$ cat src/rtl/pwls_channel_scheduler.sv
// pwls_channel_scheduler
// Sequences the shared multichannel ALU over NUM_CH channels once per sample
// period and slots host register-file writes into the gaps between sweeps.
// Optional feature macro: PWLS_SCHED_MIDSWEEP_WRITE_EN -- when defined, host
// writes are also accepted on the last step of every channel except the last
// one, inserting a single WRITE cycle before the sweep resumes.
module pwls_channel_scheduler #(
    parameter int NUM_CH     = 4,
    parameter int STEPS      = 8,
    parameter int SAMPLE_DIV = 64,
    localparam int CH_W      = (NUM_CH > 1) ? $clog2(NUM_CH) : 1,
    localparam int ST_W      = (STEPS > 1) ? $clog2(STEPS) : 1,
    localparam int CNT_W     = (SAMPLE_DIV > 1) ? $clog2(SAMPLE_DIV) : 1
) (
    input  logic            clk,
    input  logic            rst_n,
    input  logic            en,
    input  logic            overrun_clr,
    input  logic            wr_valid,
    input  logic [7:0]      wr_addr,
    input  logic [15:0]     wr_data,
    output logic            wr_ready,
    output logic            reg_we,
    output logic [7:0]      reg_waddr,
    output logic [15:0]     reg_wdata,
    output logic [CH_W-1:0] ch_sel,
    output logic [ST_W-1:0] step,
    output logic            alu_en,
    output logic            acc_clear,
    output logic            out_latch,
    output logic            busy,
    output logic            overrun
);

`ifdef PWLS_SCHED_MIDSWEEP_WRITE_EN
    localparam bit MIDSWEEP_WR = 1'b1;
`else
    localparam bit MIDSWEEP_WR = 1'b0;
`endif

    typedef enum logic [1:0] {
        S_IDLE  = 2'd0,
        S_RUN   = 2'd1,
        S_WRITE = 2'd2
    } state_t;

    localparam logic [CH_W-1:0]  CH_LAST  = CH_W'(NUM_CH - 1);
    localparam logic [ST_W-1:0]  ST_LAST  = ST_W'(STEPS - 1);
    localparam logic [CNT_W-1:0] CNT_LAST = CNT_W'(SAMPLE_DIV - 1);

    state_t           state_q, state_d;
    logic [CH_W-1:0]  ch_q, ch_d;
    logic [ST_W-1:0]  step_q, step_d;
    logic [CNT_W-1:0] cnt_q, cnt_d;
    logic             pending_q, pending_d;
    logic             overrun_q, overrun_d;
    logic             out_latch_q, out_latch_d;
    logic             resume_q, resume_d;
    logic [7:0]       waddr_q, waddr_d;
    logic [15:0]      wdata_q, wdata_d;

    logic tick;
    logic last_step;
    logic last_ch;
    logic mid_slot;
    logic xfer;
    logic consume;

    assign tick      = en && (cnt_q == CNT_LAST);
    assign last_step = (step_q == ST_LAST);
    assign last_ch   = (ch_q == CH_LAST);
    // Channel boundary inside a sweep where a host write may be squeezed in.
    assign mid_slot  = MIDSWEEP_WR && (state_q == S_RUN) && last_step && !last_ch;
    // Gated by rst_n so the handshake reads 0 while reset is held.
    assign wr_ready  = rst_n && (((state_q == S_IDLE) && !pending_q) || mid_slot);
    assign xfer      = wr_valid && wr_ready;

    // Sample timebase, pending-sweep request and sticky overrun flag.
    always_comb begin
        cnt_d = '0;
        if (en) begin
            cnt_d = (cnt_q == CNT_LAST) ? '0 : cnt_q + CNT_W'(1);
        end
        pending_d = pending_q;
        if (tick) begin
            pending_d = 1'b1;
        end else if (consume) begin
            pending_d = 1'b0;
        end
        overrun_d = overrun_q;
        if (tick && pending_q) begin
            overrun_d = 1'b1;
        end else if (overrun_clr) begin
            overrun_d = 1'b0;
        end
    end

    // Sweep/write sequencer next state; pending sweep has priority over writes.
    always_comb begin
        state_d     = state_q;
        ch_d        = ch_q;
        step_d      = step_q;
        resume_d    = resume_q;
        out_latch_d = 1'b0;
        waddr_d     = waddr_q;
        wdata_d     = wdata_q;
        consume     = 1'b0;

        if (xfer) begin
            waddr_d = wr_addr;
            wdata_d = wr_data;
        end

        case (state_q)
            S_IDLE: begin
                ch_d     = '0;
                step_d   = '0;
                resume_d = 1'b0;
                if (pending_q) begin
                    state_d = S_RUN;
                    consume = 1'b1;
                end else if (wr_valid) begin
                    state_d = S_WRITE;
                end
            end
            S_RUN: begin
                if (last_step) begin
                    step_d = '0;
                    if (last_ch) begin
                        state_d     = S_IDLE;
                        ch_d        = '0;
                        out_latch_d = 1'b1;
                    end else begin
                        ch_d = ch_q + CH_W'(1);
                        if (xfer) begin
                            state_d  = S_WRITE;
                            resume_d = 1'b1;
                        end
                    end
                end else begin
                    step_d = step_q + ST_W'(1);
                end
            end
            S_WRITE: begin
                state_d  = resume_q ? S_RUN : S_IDLE;
                resume_d = 1'b0;
            end
            default: begin
                state_d = S_IDLE;
            end
        endcase
    end

    // State and datapath registers; reset abandons any sweep or write in flight.
    always_ff @(posedge clk or negedge rst_n) begin
        if (!rst_n) begin
            state_q     <= S_IDLE;
            ch_q        <= '0;
            step_q      <= '0;
            cnt_q       <= '0;
            pending_q   <= 1'b0;
            overrun_q   <= 1'b0;
            out_latch_q <= 1'b0;
            resume_q    <= 1'b0;
            waddr_q     <= '0;
            wdata_q     <= '0;
        end else begin
            state_q     <= state_d;
            ch_q        <= ch_d;
            step_q      <= step_d;
            cnt_q       <= cnt_d;
            pending_q   <= pending_d;
            overrun_q   <= overrun_d;
            out_latch_q <= out_latch_d;
            resume_q    <= resume_d;
            waddr_q     <= waddr_d;
            wdata_q     <= wdata_d;
        end
    end

    // ch_q/step_q keep the resume point during a mid-sweep WRITE, so mask them.
    assign alu_en    = (state_q == S_RUN);
    assign ch_sel    = alu_en ? ch_q : '0;
    assign step      = alu_en ? step_q : '0;
    assign acc_clear = alu_en && (ch_q == '0) && (step_q == '0);
    assign reg_we    = (state_q == S_WRITE);
    assign busy      = (state_q != S_IDLE);
    assign out_latch = out_latch_q;
    assign overrun   = overrun_q;
    assign reg_waddr = waddr_q;
    assign reg_wdata = wdata_q;

endmodule

$ cat config.mk
export PLATFORM = ihp-sg13g2
export DESIGN_NAME = pwls_channel_scheduler
export DESIGN_NICKNAME = d
export VERILOG_FILES = /design/src/rtl/pwls_channel_scheduler.sv
export SDC_FILE = /design/constraint.sdc
export NUM_CORES = 1
export LEC_CHECK = 0
export BUFFER_PORTS_ARGS = -buffer_cell sg13g2_buf_2
export CELL_PAD_IN_SITES_DETAIL_PLACEMENT = 1
export CELL_PAD_IN_SITES_GLOBAL_PLACEMENT = 1
export CORE_ASPECT_RATIO = 1.2
export CORE_UTILIZATION = 37
export DETAILED_ROUTE_END_ITERATION = 7
export PLACE_DENSITY_LB_ADDON = 0.3
export SLEW_MARGIN = 20
export SYNTH_ARGS = -nofsm -noshare
export SYNTH_HDL_FRONTEND = slang
export SYNTH_SLANG_ARGS = --single-unit
$ cat constraint.sdc
create_clock -name clk -period 0.95 [get_ports clk]
set_input_delay 0.1425 -clock clk [delete_from_list [all_inputs] [get_ports clk]]
set_output_delay 0.1425 -clock clk [all_outputs]
set_load 0.05 [all_outputs]
==> impl_results.md, run 1 <==
- Outcome: finished with violations
- Failing checks: negative setup slack
- Post-synth top area share: 0.629
- Cell depth of the worst flop-to-flop path: 7
- Period utilization: 1.08
- Clock skew: 0.00301 ns
- Cell Area, Synth: 0.00319 mm2
- Fin nets: 274
- Seq/Total Area, Yosys: 0.629
- GPL Wtd Cong: 0.492
- Clock transition at the registers of the reported paths: 0.05 ns
- Metal4 Resource Use GR: 0
- Layout area overhead: 39.9%
- Input/output buffers: 64
- Post-place setup slack: 0.0143 ns
- Area contributors post-synth: dfrbpq_1, mux2_1, and2_1
- Worst r2r src: state_q[0]
- CTS root buffer: buf_4
- Number of synthesized register bits: 41
- Worst hold endpoint: state_q[1]
- Die span in x: 120 um
- Fmax achieved: 0.978 GHz
- Worst R2R Setup Slack: -0.07 ns
- Sequential power share: 0.630
- Peak fanout along the critical path: 7
- All-Layer GR Usage: 0.0599
- Layout cell share with drive strength beyond 1: 0.392
- GR Util Metal2: 0.171
- Hpwl dp: 5310 um
- Rel. slew slack: 0.900
- Max-cap violations: 0
- Critical path launch point type: flip-flop
- Final worst slack: -0.0722 ns
- Worst-margin pin slew: 0.251 ns
- Final Max Tran Viols: 0
- Initial Util: 0.384
- Vias in the first global route: 1449
- Metal3 Usage GRT: 0.0803
- Worst-Skew Late Latency: 0.22 ns
- Row cnt: 26
- Hold crit path type: input port to flip-flop
- Largest net degree at the start of global routing: 9
- Most Crowded Layer GR: Metal2
- Post-cts hold buffer count: 0
- Post-Syn Area per Cell: 23.0 um2
- Distinct cells, synth: 25
- VDD IR max: 20800 uV
- Critical path data arrival time: 1.12 ns
- Commonest cells in the netlist: dfrbpq_1, mux2_1, and2_1
- Most frequent cell after synthesis: dfrbpq_1
- Clk network pwr share: 0.184
- Crit end category: flip-flop
- Worst setup path class: flip-flop to flip-flop
- DRT iter0 DRCs: 118
- DRC Markers: 0
- First-pass GRT wire length: 10600 um
- # diodes: 0
- TritonCTS clock tree: done
- Tmin final: 1.02 ns
- Logic gate share of total power: 0.186
- Routed vias: 1340
- GRT Residual Overflow: 0
- Sw frac: 0.229
- Router iterations before antenna repair: 4
- Internal Power: 0.00323 W
- HP Start: wr_valid
- Mapped Nets: 168
- Most used DFF post-synth: dfrbpq_1
- RR Endpoint: reg_wdata[15]
- Final ANT Viol Nets: 0
- TritonCTS Sinks: 41
- Vias per cell: 5.36
- Overall power: 0.00420 W
- Clock Path Buffers: 2
- Synth area leader: dfrbpq_1
- Mapped Cells: 139
- Switching pwr: 0.000961 W
- # IOs: 65
- Number of fill cells: 539
- CP required: 1.05 ns
- Leakage: 250 nW
- Ys Warns: 1
- Total die area: 0.0164 mm2
- CTS buffer count: 9
- Initial antenna violation count: 0
- Core Box Area: 0.00830 mm2
- Chip height: 137 um
- Hold path cells: 2
- Pwr/cell area: 940 mW/mm2
- H-tree Lvls: 3
- Routed len/inst: 28.4 um
- Setup TNS: -1.79 ns
- Unrepaired setup endpoints after global routing: yes
- DRT Wirelength: 7100 um
- CP startpoint: state_q[0]
- Final Hold Viols: 0
- Tap Cells: 0
- Max-fanout violation count: 0
- Finish-stage setup viols: 32
worst max-delay path, stage by stage, from the launching register on:
cell and delay, ns:
dfrbpq_2 0.19, buf_8 0.07, nor2_2 0.05, buf_1 0.07, nand4_1 0.13, buf_4 0.16
buf_16 0.09, mux2_1 0.13
cell type report:
cell class                      instances  area [um2]  area share
Sequential cell                        41        2020       0.451
Timing Repair Buffer                  101        1160       0.260
Multi-Input combinational cell         86        1080       0.242
Clock buffer                            9         131      0.0293
Inverter                                6        39.9     0.00894
Clock inverter                          7        38.1     0.00853
power groups by stage:
| stage | Sequential [W] | Clock, W | Combinational (W) |
|---|---|---|---|
| after global routing | 0.00266 | 0.000882 | 0.000823 |
| after CTS | 0.00264 | 0.000800 | 0.000764 |
| after floorplan | 0.00296 | 0 | 0.000168 |
| final | 0.00264 | 0.000772 | 0.000780 |
| after detailed placement | 0.00267 | 0 | 0.000744 |
| after global placement | 0.00266 | 0 | 0.000727 |
what timing repair did:
item	4_1_cts	5_1_grt
cloned	0	0
pin swaps	6	3
setup buffers	10	6
endpoints found under the setup margin	14	36
resized for setup	28	18
worst max-delay path by stage:
stage / slack [ns] / end
after floorplan: -0.03 / ch_sel[0]
after global routing: -0.13 / ch_sel[1]
after global placement: 0.05 / ch_sel[1]
after detailed placement: 0.01 / reg_waddr[5]
final: -0.07 / reg_wdata[15]
after CTS: -0.13 / step[2]
cell families after synthesis:
| group | share of synthesized area |
|---|---|
| simple gates | 0.136 |
| flops | 0.629 |
| mux | 0.153 |
| buf+inv | 0.0387 |
| compound gates | 0.0239 |
| xor+xnor | 0.0182 |
state kept, by name (all words and copies together), names as in the netlist:
name,count
ch_q,2
cnt_q,6
out_latch,1
overrun,1
pending_q,1
reg_waddr,8
reg_wdata,16
resume_q,1
state_q,2
step_q,3
metrics by stage:
step,hold slack (ns),instance area (um2),cells,util
floorplan,0.229,3200,139,-
CTS,0.0817,4260,244,0.513
global placement,0.271,3870,218,0.466
global route,0.0711,4470,250,0.538
detailed placement,0.273,3870,218,0.466
finish,0.0907,4470,250,0.538
layer usage:
metal | wire [um] | part of all wire
Metal5 | 0 | 0
Metal2 | 4460 | 0.63
Metal4 | 51 | 0.0072
Metal3 | 2590 | 0.36
layout by cell type, fill, tap and decap left out:
cell type	synthesis	final
buf_2	0	60
dfrbpq_1	41	37
mux2_1	27	27
buf_1	2	23
buf_8	2	14
and2_1	11	11
inv_1	6	11
buf_4	2	11
nand2_1	8	8
nand3_1	7	7
o21ai_1	6	6
dfrbpq_2	0	4
nand4_1	3	3
xnor2_1	3	3
nor2b_1	4	3
nor2_2	1	2
and3_1	2	2
nand2b_1	3	2
buf_16	0	2
nand2b_2	0	1
inv_4	0	1
xor2_1	1	1
inv_2	0	1
nor2b_2	0	1
or4_1	1	1
nor3_2	0	1
nor3_1	2	1
or2_1	1	1
a21oi_1	1	1
or3_1	1	1
nand3b_1	1	1
nor2_1	2	1
a21o_1	1	1
Power figures use the tool's default switching activity.
==> run 2: changes to the inputs <==
Settings changed: PLACE_DENSITY_LB_ADDON 0.3 to 0.2, RECOVER_POWER set to 25.
==> impl_results.md, run 2 (synthesis gave the netlist of run 1 again) <==
- Outcome: finished with violations
- Failing checks: negative setup slack
- Worst-Skew Late Latency: 0.23 ns
- Most common cell after layout, fill and taps aside: buf_2
- DRT Wirelength: 6500 um
- Worst r2r src: state_q[0]
- Max reg flops: 16
- Layout cell share with drive strength beyond 1: 0.365
- Clock transition at the registers of the reported paths: 0.04 ns
- Routed vias: 1279
- TritonCTS clock tree: done
- Leakage: 261 nW
- Final Hold Viols: 0
- Core Box Area: 0.00830 mm2
- Critical path launch point type: flip-flop
- CTS root buffer: buf_4
- Post-place setup slack: 0.0208 ns
- Period utilization: 1.04
- Routed len/inst: 26.6 um
- Initial antenna violation count: 0
- HP Start: wr_valid
- Final ANT Viol Nets: 0
- Pwr/cell area: 971 mW/mm2
- Input/output buffers: 64
- Commonest cells after routing, fill and taps aside: buf_2, dfrbpq_1, mux2_1
- Vias per cell: 5.24
- Crit end category: output port
- Largest net degree at the start of global routing: 9
- VDD IR max: 6320 uV
- Placed Instances: 218
- Fmax achieved: 1.01 GHz
- H-tree Lvls: 3
- Post-cts hold buffer count: 0
- CTS buffer count: 9
- Clock skew: 0.00483 ns
- Rel. slew slack: 0.911
- CP required: 0.81 ns
- Max-fanout violation count: 0
- Clock Path Buffers: 2
- Tmin final: 0.990 ns
- Worst setup path class: flip-flop to output port
- Top sig layer: Metal3
- GRT Residual Overflow: 0
- Hold path cells: 2
- Metal2 Routed Length: 3750 um
- Crit path buffers/inverters: 2
- Critical path data arrival time: 0.85 ns
- Routed wl Metal4: 0 um
- Worst-margin pin slew: 0.222 ns
- CP max stage delay: 0.20 ns
- Worst R2R Setup Slack: 0.07 ns
- Fin nets: 268
- Metal3 WL post-DR: 2760 um
- Total die area: 0.0164 mm2
- Fin Hold WS: 0.0890 ns
- DRT iter0 DRCs: 98
- Router iterations before antenna repair: 4
- Crit-path slowest cell: dfrbpq_2
- # IOs: 65
- Vias in the first global route: 1466
- Unrepaired setup endpoints after global routing: yes
- GPL Wtd Cong: 0.547
- Die span in x: 120 um
- Final worst slack: -0.0395 ns
- All-Layer GR Usage: 0.0575
- Layout area overhead: 33.9%
- Row cnt: 26
- RR Endpoint: reg_waddr[4]
- CP cell instances: nand2b_2 -> buf_1 -> nor3_2 -> buf_8
- Hpwl dp: 5150 um
- Peak fanout along the critical path: 3
- Worst hold endpoint: state_q[1]
- Crit-path leading delay family: simple AND/OR/NAND/NOR gates
- Setup TNS: -0.133 ns
- First-pass GRT wire length: 10100 um
- Final Non-Filler Cells: 244
- TritonCTS Sinks: 41
- Tap Cells: 0
- Cell depth of the worst flop-to-flop path: 5
- Chip height: 137 um
- # diodes: 0
- Hold crit path type: input port to flip-flop
- Final Max Tran Viols: 0
- Overall power: 0.00415 W
- DRC Markers: 0
- Finish-stage setup viols: 5
- Max-cap violations: 0
- Initial Util: 0.384
==> run 2: worst register-to-register path: stages (launching register included) <==
cell and delay, ns:
dfrbpq_2 0.20, nor2_2 0.06, nand4_1 0.12, buf_4 0.12
buf_4 0.10, mux2_1 0.15
==> run 2: metal layers <==
layer   GRT usage  vias to the layer above
Metal2      0.153                      567
Metal4          0                        0
Metal1          -                      712
Metal3     0.0860                        0
Metal5          0                        -
==> run 2: worst max-delay path by stage <==
stage                     startpoint            to  slack [ns]  cells after the start
after floorplan           state_q[0]     ch_sel[0]       -0.03                      4
after global placement    state_q[0]  reg_wdata[0]        0.07                      5
after detailed placement  state_q[0]  reg_waddr[4]        0.02                      5
after CTS                  step_q[1]     acc_clear       -0.07                      3
after global routing      state_q[1]     acc_clear       -0.11                      4
final                     state_q[1]     acc_clear       -0.04                      4
==> run 2: through the flow <==
step | cell area [um2] | utilization
final | 4270 | 0.515
after global routing | 4270 | 0.515
after CTS | 4190 | 0.504
after detailed placement | 3860 | 0.465
after global placement | 3860 | 0.465
after floorplan | 3200 | -
==> run 2: area by class of cell <==
cell class / count / area (um2)
multi-input combinational: 86 / 1080
clock buffer: 9 / 131
sequential: 41 / 2020
timing repair buffer: 95 / 973
fill: 542 / 4030
clock inverter: 7 / 38.1
inverter: 6 / 34.5
==> run 2: power by group <==
group	internal [W]	total, W	switching [W]
logic	0.000275	0.000744	0.000470
registers	0.00257	0.00264	0.0000728
clock network	0.000370	0.000763	0.000393
==> run 2: timing repair <==
| action | in CTS | in global routing |
|---|---|---|
| cloned | 0 | 0 |
| setup buffers | 5 | 5 |
| pin swaps | 4 | 4 |
| setup endpoints to repair | 10 | 23 |
| resized for setup | 23 | 7 |
